$ cat config.mk
export PLATFORM = asap7
export DESIGN_NAME = xbglue_rr
export DESIGN_NICKNAME = d
export VERILOG_FILES = /design/src/rtl/xbi_pkg.sv /design/src/rtl/xbglue_rr_arb.sv /design/src/rtl/xbglue_rr.sv
export SDC_FILE = /design/constraint.sdc
export NUM_CORES = 1
export LEC_CHECK = 0
export BUFFER_PORTS_ARGS = -buffer_cell BUFx2_ASAP7_75t_R
export CAP_MARGIN = 20
export CORE_AREA = 2.5 2.5 16.3 16.5
export CORNER = TC
export DETAILED_ROUTE_END_ITERATION = 6
export DIE_AREA = 0 0 18.8 19
export RECOVER_POWER = 50
export SYNTH_ARGS = -nofsm -noshare
export SYNTH_HDL_FRONTEND = slang
export SYNTH_SLANG_ARGS = --single-unit
$ cat constraint.sdc
# times in ps, capacitances in fF
create_clock -name clk_xbar -period 445 [get_ports clk_xbar]
set_clock_uncertainty 5 [all_clocks]
set_input_delay 89 -clock clk_xbar [delete_from_list [all_inputs] [get_ports clk_xbar]]
set_output_delay 89 -clock clk_xbar [all_outputs]
set_load 10 [all_outputs]
$ cat src/rtl/xbi_pkg.sv
// Shared XBI glue types: FSM encoding, width defaults, packed-count slicing.
package xbi_pkg;

  localparam int XBI_DW = 16;
  localparam int XBI_OW = 6;

  typedef enum logic [1:0] {
    ST_IDLE  = 2'd0,
    ST_COPY  = 2'd1,
    ST_DRAIN = 2'd2,
    ST_GAP   = 2'd3
  } xb_state_e;

  // Extract the pw-bit count of VC v from a flat per-VC vector (<= 64 bits).
  function automatic logic [31:0] pkt_cnt_at(input logic [63:0] flat, input int v, input int pw);
    logic [63:0] sh;
    sh = (flat >> (v * pw)) & ((64'd1 << pw) - 64'd1);
    return sh[31:0];
  endfunction

endpackage

$ cat src/rtl/xbglue_rr_arb.sv
// Round-robin arbiter: first requester after the pointer wins; the pointer
// moves to the winner only when the caller commits the grant.
module xbglue_rr_arb #(
  parameter int NVC = 3
) (
  input  logic           clk,
  input  logic           rst_n,
  input  logic [NVC-1:0] req,
  input  logic           en,
  output logic [NVC-1:0] gnt
);
  localparam int PTRW = (NVC > 1) ? $clog2(NVC) : 1;

  logic [PTRW-1:0] ptr_q, gidx;

  // Scan from farthest to nearest so the nearest requester after ptr wins.
  always_comb begin
    gnt  = '0;
    gidx = ptr_q;
    for (int i = NVC; i >= 1; i--) begin
      if (req[(int'(ptr_q) + i) % NVC]) begin
        gnt = '0;
        gnt[(int'(ptr_q) + i) % NVC] = 1'b1;
        gidx = PTRW'((int'(ptr_q) + i) % NVC);
      end
    end
  end

  // Pointer starts at the last VC so VC0 wins the first arbitration.
  always_ff @(posedge clk or negedge rst_n) begin
    if (!rst_n) ptr_q <= PTRW'(NVC - 1);
    else if (en && |req) ptr_q <= gidx;
  end

endmodule

$ cat src/rtl/xbglue_rr.sv
// Point-to-point XBI packet mover: picks a VC round-robin, reads a whole
// packet from the source port and replays it into the destination port.
module xbglue_rr
  import xbi_pkg::*;
#(
  parameter int NVC       = 3,
  parameter int DW        = XBI_DW,
  parameter int OW        = XBI_OW,
  parameter int PW        = 3,
  parameter int RD_LAT    = 2,
  parameter int SIZE_WORD = 3,
  parameter int LEN_ADJ   = 6,
  parameter int MIN_PKTS  = 2,
  parameter int GAP_CYC   = 2
) (
  input  logic              clk_xbar,
  input  logic              rst_xbar_n,
  output logic [NVC-1:0]    o_src_deq,
  output logic [OW-1:0]     o_src_offset,
  output logic              o_src_eop,
  input  logic [DW-1:0]     i_src_data,
  input  logic [NVC-1:0]    i_src_empty,
  output logic [NVC-1:0]    o_dst_enq,
  output logic [OW-1:0]     o_dst_offset,
  output logic [DW-1:0]     o_dst_data,
  output logic              o_dst_eop,
  input  logic [NVC-1:0]    i_dst_full,
  input  logic [NVC*PW-1:0] i_dst_packets,
  output logic              o_busy,
  output logic [15:0]       o_pkt_cnt,
  output logic              o_err
);

  localparam int GW = $clog2(GAP_CYC + 2);

  // The size word must come back before the dequeue counter can reach the
  // smallest possible last offset; otherwise the end of packet is missed.
  if (SIZE_WORD + RD_LAT >= LEN_ADJ) begin : g_chk_lat
    $fatal(1, "xbglue_rr: SIZE_WORD+RD_LAT must be < LEN_ADJ");
  end
  if (RD_LAT < 1 || DW < OW || NVC * PW > 64) begin : g_chk_w
    $fatal(1, "xbglue_rr: unsupported width/latency parameters");
  end

  xb_state_e state_q, state_d;

  logic [NVC-1:0]        empty_q;
  logic [NVC*PW-1:0]     pkts_q;
  logic [NVC-1:0]        elig, arb_gnt, gnt_q;
  logic                  arb_en;
  logic [OW-1:0]         deq_cnt, last_q, last_eff;
  logic [RD_LAT:0]       vld_pipe;
  logic [RD_LAT:0][OW-1:0] off_pipe;
  logic                  cap, len_ovf, ret_last;
  logic [OW:0]           len_sum;
  logic [GW-1:0]         gap_cnt;

  for (genvar v = 0; v < NVC; v++) begin : g_elig
    assign elig[v] = ~empty_q[v] &
                     (pkt_cnt_at(64'(pkts_q), v, PW) >= 32'(MIN_PKTS));
  end

  xbglue_rr_arb #(.NVC(NVC)) u_arb (
    .clk   (clk_xbar),
    .rst_n (rst_xbar_n),
    .req   (elig),
    .en    (arb_en),
    .gnt   (arb_gnt)
  );

  // Length capture: the size word is on i_src_data when its offset leaves
  // the pipe; last_eff forwards the new value into this cycle's compares.
  always_comb begin
    cap      = vld_pipe[RD_LAT] && (off_pipe[RD_LAT] == OW'(SIZE_WORD));
    len_sum  = {1'b0, i_src_data[OW-1:0]} + (OW+1)'(LEN_ADJ);
    len_ovf  = len_sum[OW];
    last_eff = last_q;
    if (cap) last_eff = len_ovf ? '1 : len_sum[OW-1:0];
    ret_last = vld_pipe[RD_LAT] && (off_pipe[RD_LAT] == last_eff);
  end

  // Next-state logic.
  always_comb begin
    state_d = state_q;
    arb_en  = 1'b0;
    case (state_q)
      ST_IDLE: if (|elig) begin
        arb_en  = 1'b1;
        state_d = ST_COPY;
      end
      ST_COPY:  if (deq_cnt == last_eff) state_d = ST_DRAIN;
      ST_DRAIN: if (o_dst_eop) state_d = ST_GAP;
      ST_GAP:   if (32'(gap_cnt) + 32'd1 >= 32'(GAP_CYC)) state_d = ST_IDLE;
      default:  state_d = ST_IDLE;
    endcase
  end

  assign o_busy = (state_q != ST_IDLE);

  // State, dequeue side, return pipe, enqueue side and status registers.
  always_ff @(posedge clk_xbar or negedge rst_xbar_n) begin
    if (!rst_xbar_n) begin
      state_q      <= ST_IDLE;
      empty_q      <= '0;
      pkts_q       <= '0;
      gnt_q        <= '0;
      deq_cnt      <= '0;
      last_q       <= '1;
      vld_pipe     <= '0;
      off_pipe     <= '0;
      gap_cnt      <= '0;
      o_src_deq    <= '0;
      o_src_offset <= '0;
      o_src_eop    <= 1'b0;
      o_dst_enq    <= '0;
      o_dst_offset <= '0;
      o_dst_data   <= '0;
      o_dst_eop    <= 1'b0;
      o_pkt_cnt    <= '0;
      o_err        <= 1'b0;
    end else begin
      state_q <= state_d;
      empty_q <= i_src_empty;
      pkts_q  <= i_dst_packets;

      if (arb_en) begin
        gnt_q   <= arb_gnt;
        deq_cnt <= '0;
        last_q  <= '1;
      end

      o_src_deq <= '0;
      o_src_eop <= 1'b0;
      if (state_q == ST_COPY) begin
        o_src_deq    <= gnt_q;
        o_src_offset <= deq_cnt;
        o_src_eop    <= (deq_cnt == last_eff);
        deq_cnt      <= deq_cnt + 1'b1;
      end

      if (cap) last_q <= last_eff;

      vld_pipe[0] <= (state_q == ST_COPY);
      off_pipe[0] <= deq_cnt;
      for (int i = 1; i <= RD_LAT; i++) begin
        vld_pipe[i] <= vld_pipe[i-1];
        off_pipe[i] <= off_pipe[i-1];
      end

      o_dst_enq <= '0;
      o_dst_eop <= 1'b0;
      if (vld_pipe[RD_LAT]) begin
        o_dst_enq    <= gnt_q;
        o_dst_offset <= off_pipe[RD_LAT];
        o_dst_data   <= i_src_data;
        o_dst_eop    <= ret_last;
      end

      gap_cnt <= (state_q == ST_GAP) ? gap_cnt + 1'b1 : '0;

      if (state_q == ST_DRAIN && o_dst_eop) o_pkt_cnt <= o_pkt_cnt + 16'd1;

      if ((cap && len_ovf) || |(o_dst_enq & i_dst_full)) o_err <= 1'b1;
    end
  end

endmodule

==> results of run 1 <==
-- cells in the mapped netlist --
cell type / instances
AND2x2: 23
AND3x1: 12
AND4x1: 10
AND5x1: 2
AO21x1: 35
AO22x1: 2
AO32x1: 1
AOI21x1: 10
AOI221x1: 2
AOI22x1: 2
BUFx2: 7
BUFx3: 1
BUFx6f: 1
DFFASRHQNx1: 104
INVx1: 86
INVx2: 4
MAJx2: 1
NAND2x1: 15
NOR2x1: 9
NOR3x1: 1
OA211x2: 1
OA21x2: 16
OAI21x1: 5
OR2x2: 5
OR3x1: 14
OR4x1: 2
OR5x1: 3
TIEHIx1: 1
XNOR2x1: 1
XNOR2x2: 26
XOR2x2: 1
-- area by class of cell --
type                            count  area (um^2)  share of cell area (%)
Clock buffer                       13         1.47                    1.83
Clock inverter                      3        0.277                   0.345
Inverter                           90         3.98                    4.96
Multi-Input combinational cell    199         21.1                    26.2
Sequential cell                   104         39.4                    49.1
Tap cell                          102         2.97                    3.71
Tie cell                          104         4.55                    5.67
Timing Repair Buffer               89         6.52                    8.12
-- cells in the final DEF (no fill, tap or decap), types with 2 or more instances in the layout --
cell,n
NOR2x1,9
AOI22x1,2
AND5x1,2
TIEHIx1,104
OR5x1,3
AND2x2,23
BUFx10,2
AND3x1,12
DFFASRHQNx1,104
AND4x1,10
AO21x1,35
AOI21x1,10
OR2x2,5
BUFx2,89
XNOR2x2,26
INVx2,3
AOI221x1,2
BUFx4,9
OR3x1,14
BUFx3,2
AO22x1,2
OA21x2,16
NAND2x1,15
OAI21x1,5
OR4x1,2
INVx1,87
-- how the worst min path moves through the flow --
| stage | start | endpoint | depth (start not counted) |
|---|---|---|---|
| floorplan | off_pipe[4] | off_pipe[10] | 1 |
| global placement | off_pipe[10] | off_pipe[16] | 1 |
| detailed placement | off_pipe[10] | off_pipe[16] | 1 |
| CTS | i_src_empty[2] | empty_q[2] | 1 |
| global route | i_src_empty[2] | empty_q[2] | 1 |
| finish | i_dst_packets[5] | pkts_q[5] | 1 |
-- routing by layer --
layer | track usage (%) | share of wire (%) | vias up
M7 | 0 | 0 | -
M6 | 0 | 0 | 0
M5 | 0.999 | 2.3 | 2
M4 | 2.48 | 11 | 33
M3 | 8.12 | 45 | 201
M2 | 10.1 | 41 | 2267
M1 | - | - | 1548
-- kinds of logic after synthesis --
family          Yosys count  share of synthesized area (%)
other cells               1                         0.0670
xor+xnor                 28                           6.90
compound gates           74                           11.7
buf+inv                  99                           7.26
simple gates             96                           13.5
flops                   104                           60.4
fa+ha+maj                 1                          0.201
-- sequential cells by signal (all words and copies together) (netlist names), 3 cells and up --
| signal | cells |
|---|---|
| o_src_deq | 3 |
| last_q | 6 |
| off_pipe | 18 |
| deq_cnt | 6 |
| pkts_q | 6 |
| o_dst_offset | 6 |
| o_dst_enq | 3 |
| gnt_q | 3 |
| o_pkt_cnt | 16 |
| empty_q | 3 |
| o_src_offset | 6 |
| vld_pipe | 3 |
| o_dst_data | 16 |
-- stage by stage --
step	area [um^2]	power [uW]
after global routing	80.3	1140
final	80.3	1090
after floorplan	69.8	860
after CTS	80.4	1110
after detailed placement	78.6	958
after global placement	78.6	952
-- power by group --
group | leakage, uW | switching (uW) | internal, uW
logic | 0.0320 | 326 | 192
clock network | 0.00216 | 88.8 | 63.4
registers | 0.0179 | 50.8 | 374
total | 0.0521 | 465 | 629
==> metrics.cfg, run 1 <==
[status]
status=completed

[clock_tree]
cts_resized=0
post-cts-setup-buffers=0
clockBufferDepth=2
cts_buffers=9
clock-sinks=104
path_clk_slew_ps=29
cts_tree=done
cts_max_level=3
hold_buffers=0
clockRootBuffer=BUFx4
clk_latency_ps=67

[worst_setup_path]
critPathMaxFanout=12
cp.required_ps=490
crit_path_end_kind=register
crit_family=simple AND/OR/NAND/NOR gates
ff2ff_path_depth=7
rrSetupSlack_ps=61
cp-endpoint=o_pkt_cnt[15]
cp_num_buf_inv=1
cp_cell_sequence=INVx2, AND4x1, NAND2x1, OR5x1, OR4x1, OR3x1, XNOR2x1
r2r-start=state_q[1]
crit_cells=7
crit_path_max_incr_delay_ps=76
arrival_ps=428
path_class=register to register
startpoint_type=register
rr_endpoint=o_pkt_cnt[15]
worstSetupStartpoint=state_q[1]
cpMaxStageDelayCell=OR5x1

[drt]
vias=4051
viasPerCell=5.75
drt-wirelength-per-cell_um=1.83
drtIter0Drc=37
wl_m2_um=529
wl_um=1290
ant_nets=0
first_pass_iters=3
drc=0
wl_m3_um=581
route.m4.wl_um=147

[placement]
dp_slack_ps=54.8
dpl.hpwl_um=1010
dp.cells=688
port_buffers=83
gp_congestion=0.515

[die]
core_area_um2=189
die_w_um=18.8
die_area_um2=357
die_y_um=19
initial_utilization_pct=34.6
rows=51
ioPinCount=87

[sta]
worst_slack_ps=61.5
worstMarginPinSlew_ps=247
fin_tns_setup_ps=0
hold_viol_final=0
setup_viol=0
fin_crit_sh_pct=86.2
post-route-min-period_ps=384
rsz0062_at_grt=no
drv_slew=0
clock.fmax_mhz=2610
hold_slack_ps=12.8
relSlewSlack_pct=22.7

[power]
peakVddDrop_mv=3.10
p_leak_uw=0.0521
p_per_area_mw_per_mm2=13600

[cells_and_area]
stdcell_count=704
fin_nets=630
fillers=935
area_delta_synth_final_pct=23.0
final_layout_size_suffix_gt1_share_pct=30.1
antennaDiodeCount=0
final_util_pct=42.5

[flow_run]
max_cap_violations=0

[logic_synthesis]
synth_top_area_share_pct=60.4
avgSynthCellArea_um2=0.162
yosysWarningCount=1
ys_seq_elements=104
synth_cells=403
yosysSeqAreaShare_pct=60.4
yosysUniqueCellTypes=31
synthTopCellsByArea=DFFASRHQNx1, XNOR2x2, INVx1
synth_top_cell_by_area=DFFASRHQNx1
syn_area_um2=65.3

[global_route]
grt-ovfl-total=0
grt_usage_pct=4.40
grt_pass1_vias=3765
grt_max_degree=54
grt_pass1_wl_um=2000

[hold_path]
hp-class=input port to register

Note: power is estimated with default switching activity, not from simulation.
==> run 2, diff against run 1 <==
CORE_AREA = 1 1 11.9 12.1   (was 2.5 2.5 16.3 16.5)
DIE_AREA = 0 0 12.9 13.1   (was 0 0 18.8 19)
PLACE_DENSITY = 0.83   (was unset)
==> run 2 against run 1 <==
- global-route usage up 3.9 points
- total power grew 0.55%
- critical path depth stayed put
- flip-flop and latch count is the same
- sequential power hardly changed
- core utilization up 26 points
- cell count is 3.1% lower
- combinational power about the same
- non-clock buffer count unchanged
- via count is 1.0% higher
==> metrics.cfg, run 2 (synthesis results as in run 1) <==
[worst_setup_path]
ff2ff_path_depth=7  ; unchanged
startpoint_type=register
critPathMaxFanout=12  ; unchanged
crit_path_max_incr_delay_ps=78  ; about the same
crit_family=simple AND/OR/NAND/NOR gates
crit_path_end_kind=register
cp.required_ps=488  ; -2 ps
cpMaxStageDelayCell=OR5x1
path_class=register to register
arrival_ps=428  ; about the same
rr_endpoint=o_pkt_cnt[15]
rrSetupSlack_ps=60  ; -2 ps
r2r-start=state_q[1]
cp_num_buf_inv=1  ; unchanged
cp_cell_sequence=INVx2, AND4x1, NAND2x1, OR5x1, OR4x1, OR3x1, XNOR2x1
worstSetupStartpoint=state_q[1]

[drt]
first_pass_iters=3  ; unchanged
drc=0  ; unchanged
drt-wirelength-per-cell_um=1.59  ; -13%
vias=4092  ; +1.0%
wl_um=1080  ; -16%
drtIter0Drc=120  ; +220%
viasPerCell=6.00  ; +4.3%
ant_nets=0  ; unchanged

[power]
p_sw_uw=466  ; +0.15%
p_int_uw=634  ; +0.85%
sw_frac_of_total_pct=42.3  ; -0.17 points
combPwrFrac_pct=46.8  ; -0.5 points
p_leak_uw=0.0525  ; +0.76%
p_per_area_mw_per_mm2=13800  ; +1.1%
seqPwrFrac_pct=38.6  ; -0.2 points
clockPowerShare_pct=14.6  ; +0.7 points
peakVddDrop_mv=7.39  ; +140%

[clock_tree]
clock-sinks=104  ; unchanged
cts_resized=0  ; unchanged
path_clk_slew_ps=31  ; +2 ps
cts_tree=done
cts_max_level=3  ; unchanged
clk_latency_ps=67  ; about the same
hold_buffers=0  ; unchanged
post-cts-setup-buffers=0  ; unchanged
clockRootBuffer=BUFx4
clockBufferDepth=2  ; unchanged
cts_buffers=9  ; unchanged

[placement]
port_buffers=83  ; unchanged
dp.cells=666  ; -3.2%
gp_congestion=0.583  ; +13%
dpl.hpwl_um=840  ; -17%

[sta]
drv_slew=0  ; unchanged
hold_viol_final=0  ; unchanged
fin_crit_sh_pct=86.5  ; +0.34 points
clock.fmax_mhz=2600  ; -0.40%
rsz0062_at_grt=no
relSlewSlack_pct=26.2  ; +3.5 points
post-route-min-period_ps=385  ; +1.53 ps
fin_tns_setup_ps=0  ; unchanged
worstMarginPinSlew_ps=236  ; -11.3 ps
setup_viol=0  ; unchanged

[cells_and_area]
stdcell_count=682  ; -3.1%
area_delta_synth_final_pct=22.3
final_layout_size_suffix_gt1_share_pct=30.2  ; +0.17 points
largest_reg_flops=18  ; unchanged
antennaDiodeCount=0  ; unchanged
regMostFlops=off_pipe
final_cell_mix=DFFASRHQNx1, TIEHIx1, INVx1, BUFx2, AO21x1
fin_nets=630  ; unchanged
largestRegisters=off_pipe x18, o_dst_data x16, o_pkt_cnt x16

[global_route]
grt_pass1_wl_um=1800  ; -10%
grt_usage_pct=8.28  ; +3.9 points
grt-ovfl-total=0  ; unchanged
grt_pass1_vias=3936  ; +4.5%
grt_max_degree=51  ; -5.6%

[hold_path]
hold_end=empty_q[1]
hp-class=input port to register
hp-start=i_src_empty[1]
min_path_cells=1  ; unchanged

[die]
core_area_um2=117  ; -38%
initial_utilization_pct=55.7  ; +21 points
die_y_um=13.1  ; -31%
die_area_um2=169  ; -53%
rows=40  ; -22%
ioPinCount=87  ; unchanged
die_w_um=12.9  ; -31%

[flow_run]
max_cap_violations=0  ; unchanged

[status]
status=completed

[run 2: cell types whose count changed in the layout (fill, tap and decap cells not counted)]
cell   before  now
INVx5       0    2
BUFx3       2    3
INVx2       3    4
INVx1      87   86
INVx3       1    0
BUFx8       0    1
BUFx2      89   86
[run 2: final cells by class]
cell class / instances / area, um^2
clock buffers: 12 / 1.50
clock inverters: 4 / 0.408
fillers: 579 / 37.4
inverters: 90 / 3.99
multi-input cells: 199 / 21.1
flip-flops and latches: 104 / 39.4
well taps: 80 / 2.33
tie cells: 104 / 4.55
repair buffers: 89 / 6.53
[run 2: worst max path at each step]
stage          cells past startpoint       endpoint
6_report                           7  o_pkt_cnt[15]
5_1_grt                            7  o_pkt_cnt[15]
4_1_cts                            7  o_pkt_cnt[15]
3_5_place_dp                       8      o_dst_eop
3_3_place_gp                       8      o_dst_eop
2_1_floorplan                      8  o_pkt_cnt[15]
[run 2: power groups by stage]
stage	clock network, uW	registers (uW)	logic [uW]
final	161	425	515
after global routing	171	430	536
after CTS	163	425	517
after detailed placement	0	434	515
after global placement	0	432	509
after floorplan	0	428	431
[run 2: worst register-to-register path, stage by stage, from the launching register on]
cell and delay (ps):
DFFASRHQNx1 72, INVx2 30, AND4x1 48, NAND2x1 20, OR5x1 78, OR4x1 59
OR3x1 40, XNOR2x1 15
[run 2: per-stage QoR]
| stage | total power, uW | area, um^2 | worst slack (ps) | utilization, % | hold slack, ps |
|---|---|---|---|---|---|
| after floorplan | 860 | 69.8 | 85.0 | - | 41.6 |
| after global placement | 940 | 78.0 | 61.3 | 66.5 | 41.8 |
| after detailed placement | 949 | 78.0 | 55.4 | 66.5 | 41.9 |
| after CTS | 1110 | 79.9 | 60.1 | 68.1 | 12.2 |
| after global routing | 1140 | 79.8 | 48.3 | 68.1 | 9.24 |
| final | 1100 | 79.8 | 59.9 | 68.1 | 13.6 |
[run 2: metal layers]
| metal | wire length [um] | track usage, % | vias to the layer above | share of wire [%] |
|---|---|---|---|---|
| M7 | 0 | 0 | - | 0 |
| M5 | 36 | 3.13 | 0 | 3.3 |
| M4 | 132 | 2.65 | 35 | 12 |
| M6 | 0 | 0 | 0 | 0 |
| M2 | 368 | 18.3 | 2237 | 34 |
| M1 | - | - | 1547 | - |
| M3 | 545 | 16.9 | 273 | 50 |
==> run 3, diff against run 2 <==
ABC_AREA = 1   (was unset)
CORE_AREA = 1 1 12.3 12.5   (was 1 1 11.9 12.1)
DIE_AREA = 0 0 13.3 13.5   (was 0 0 12.9 13.1)
==> run 3 against run 2 <==
- highest routed layer unchanged
- non-clock buffer count is 2 lower
- global-route usage grew 0.12 points
- total power shrank 3.8%
- core utilization is 0.96 points lower
- worst hold slack gained 0.77 ps
- sequential share of layout area fell by 3.3 points
- register-to-register slack improved by 33 ps
- cell area grew 7.1%
- flip-flop and latch count unchanged
- synthesized cell count rose by 17%
==> metrics.cfg, run 3 <==
[sta]
post-route-min-period_ps=352  ; -33.5 ps
hold_slack_ps=14.3  ; +0.767 ps
setup_viol=0  ; unchanged
worstMarginPinSlew_ps=245  ; +8.96 ps
clock.fmax_mhz=2840  ; +9.5%
relSlewSlack_pct=23.4  ; -2.8 points
rsz0062_at_grt=no
fin_crit_sh_pct=79.0  ; -7.5 points
drv_slew=0  ; unchanged
fin_tns_setup_ps=0  ; unchanged
hold_viol_final=0  ; unchanged
worst_slack_ps=93.4  ; +33.5 ps

[worst_setup_path]
cpMaxStageDelayCell=DFFASRHQNx1
crit_family=simple AND/OR/NAND/NOR gates
startpoint_type=register
r2r-start=vld_pipe[2]
cp_num_buf_inv=1  ; unchanged
rrSetupSlack_ps=93  ; +33 ps
critPathMaxFanout=8  ; -4
arrival_ps=396  ; -32 ps
path_class=register to register
cp.required_ps=489  ; about the same
crit_path_max_incr_delay_ps=100  ; +22 ps
cp_common_cell=NAND2x2
crit_path_end_kind=register
cp_cell_sequence=INVx5, NAND2x2, NOR2x2, NAND2x2, NOR2x2, OAI21x1, NAND2x1, NAND2x1, NOR2x1, AOI21x1, OAI21x1, NAND2x2
worstSetupStartpoint=vld_pipe[2]

[clock_tree]
post-cts-setup-buffers=0  ; unchanged
hold_buffers=0  ; unchanged
clk_latency_ps=66  ; about the same
cts_buffers=9  ; unchanged
cts_resized=0  ; unchanged
clock-sinks=104  ; unchanged
cts_max_level=3  ; unchanged
cts_tree=done
clockBufferDepth=2  ; unchanged
clockRootBuffer=BUFx4
path_clk_slew_ps=28  ; -3 ps

[logic_synthesis]
synthFlopType=DFFASRHQNx1
synth_cells=471  ; +17%
yosysWarningCount=1  ; unchanged
yosysUniqueCellTypes=33  ; +6.5%
ys_seq_elements=104  ; unchanged
avgSynthCellArea_um2=0.151  ; -6.6%
syn_area_um2=71.3  ; +9.2%
synth_top_cell_by_area=DFFASRHQNx1
synth_top_area_share_pct=55.3  ; -5.1 points
yosysSeqAreaShare_pct=55.3  ; -5.1 points
synthTopCellsByCount=INVx1, DFFASRHQNx1, NOR2x1
synthArstFlopShare_pct=100  ; unchanged
synthTopCellsByArea=DFFASRHQNx1, NOR2x1, INVx1
synth.most_common_cell=INVx1

[drt]
viasPerCell=5.91  ; -1.6%
top_signal_layer_used=M5
vias=4429  ; +8.2%
route.m4.wl_um=110  ; -17%
drt-wirelength-per-cell_um=1.55  ; -2.5%
drtIter0Drc=88  ; -27%
ant_nets=0  ; unchanged
first_pass_iters=4  ; +1
drc=0  ; unchanged
wl_um=1160  ; +7.2%
wl_m2_um=395  ; +7.3%
wl_m3_um=600  ; +10%

[hold_path]
hp-start=i_src_empty[0]
hp-class=input port to register

[status]
status=completed

[cells_and_area]
antennaDiodeCount=0  ; unchanged
area_delta_synth_final_pct=20.0
largestRegisters=off_pipe x18, o_dst_data x16, o_pkt_cnt x16
final_common_cell=INVx1
largest_reg_flops=18  ; unchanged
stdcell_count=750  ; +10%
final_layout_size_suffix_gt1_share_pct=24.6  ; -5.6 points
fillers=632  ; +9.2%
final_cell_mix=INVx1, DFFASRHQNx1, TIEHIx1, BUFx2, NOR2x1
fin_nets=695  ; +10%
regMostFlops=off_pipe

[placement]
dp.cells=735  ; +10%
dp_slack_ps=83.0  ; +27.7 ps
gp_congestion=0.549  ; -5.9%
port_buffers=83  ; unchanged
dpl.hpwl_um=910  ; +8.3%

[power]
peakVddDrop_mv=8.95  ; +21%
p_leak_uw=0.0538  ; +2.6%
p_per_area_mw_per_mm2=12400  ; -10%

[die]
die_w_um=13.3  ; +3.1%
ioPinCount=87  ; unchanged
die_area_um2=180  ; +6.2%
die_y_um=13.5  ; +3.1%
rows=42  ; +5.0%
initial_utilization_pct=55.9  ; +0.26 points
core_area_um2=127  ; +8.7%

[global_route]
grt_max_degree=53  ; +3.9%
grt_usage_pct=8.40  ; +0.12 points
grt-ovfl-total=0  ; unchanged
grt_pass1_wl_um=1930  ; +7.0%
grt_pass1_vias=4225  ; +7.3%

[flow_run]
max_cap_violations=0  ; unchanged

[run 3: cell count changes in the layout (fill, tap and decap cells not counted), moves of 11 or more]
cell,change
XOR2x2,+22
OAI21x1,+11
INVx1,+22
NAND2x1,+11
AND2x2,-14
NOR2x1,+48
XNOR2x2,-25
[run 3: area by class of cell]
type	count	area, um^2	area share [%]
clock buffers	14	1.78	2.08
clock inverters	1	0.0729	0.0853
inverters	112	5.00	5.85
multi-input cells	244	25.9	30.2
flip-flops and latches	104	39.4	46.1
well taps	84	2.45	2.86
tie cells	104	4.55	5.32
repair buffers	87	6.37	7.45
[run 3: metal layers]
| metal | global-route usage [%] | vias to the layer above |
|---|---|---|
| M1 | - | 1699 |
| M2 | 18.0 | 2438 |
| M3 | 17.2 | 234 |
| M4 | 2.71 | 58 |
| M5 | 3.48 | 0 |
| M6 | 0 | 0 |
| M7 | 0 | - |
[run 3: worst paths after layout]
kind,end,cells past startpoint
worst min register to register,off_pipe[10],1
worst max register to register,state_q[0],12
worst min-delay path,empty_q[0],1
min in group asynchronous,o_src_offset[5],1
worst max-delay path,state_q[0],12
max in group asynchronous,gnt_q[2],2
[run 3: stage by stage]
step	utilization, %	power [uW]	cell area, um^2
finish	67.1	1060	85.5
CTS	67.2	1060	85.6
floorplan	-	828	75.8
detailed placement	65.8	909	83.7
global route	67.1	1100	85.5
global placement	65.8	899	83.7
[run 3: power breakdown]
part | leakage, uW | switching (uW) | internal, uW | total [uW]
registers | 0.0168 | 55.7 | 324 | 380
clock network | 0.00238 | 83.6 | 75.3 | 159
logic | 0.0346 | 356 | 164 | 520
total | 0.0538 | 495 | 564 | 1060
[run 3: logic make-up (layout without fill, tap and decap cells)]
family          Yosys count  count (layout)  synth area share, %
flops                   104             104                 55.3
compound gates           92              92                 13.4
buf+inv                 122             214                 8.33
xor+xnor                 25              25                 5.65
simple gates            127             127                 17.2
other cells               1             104               0.0614
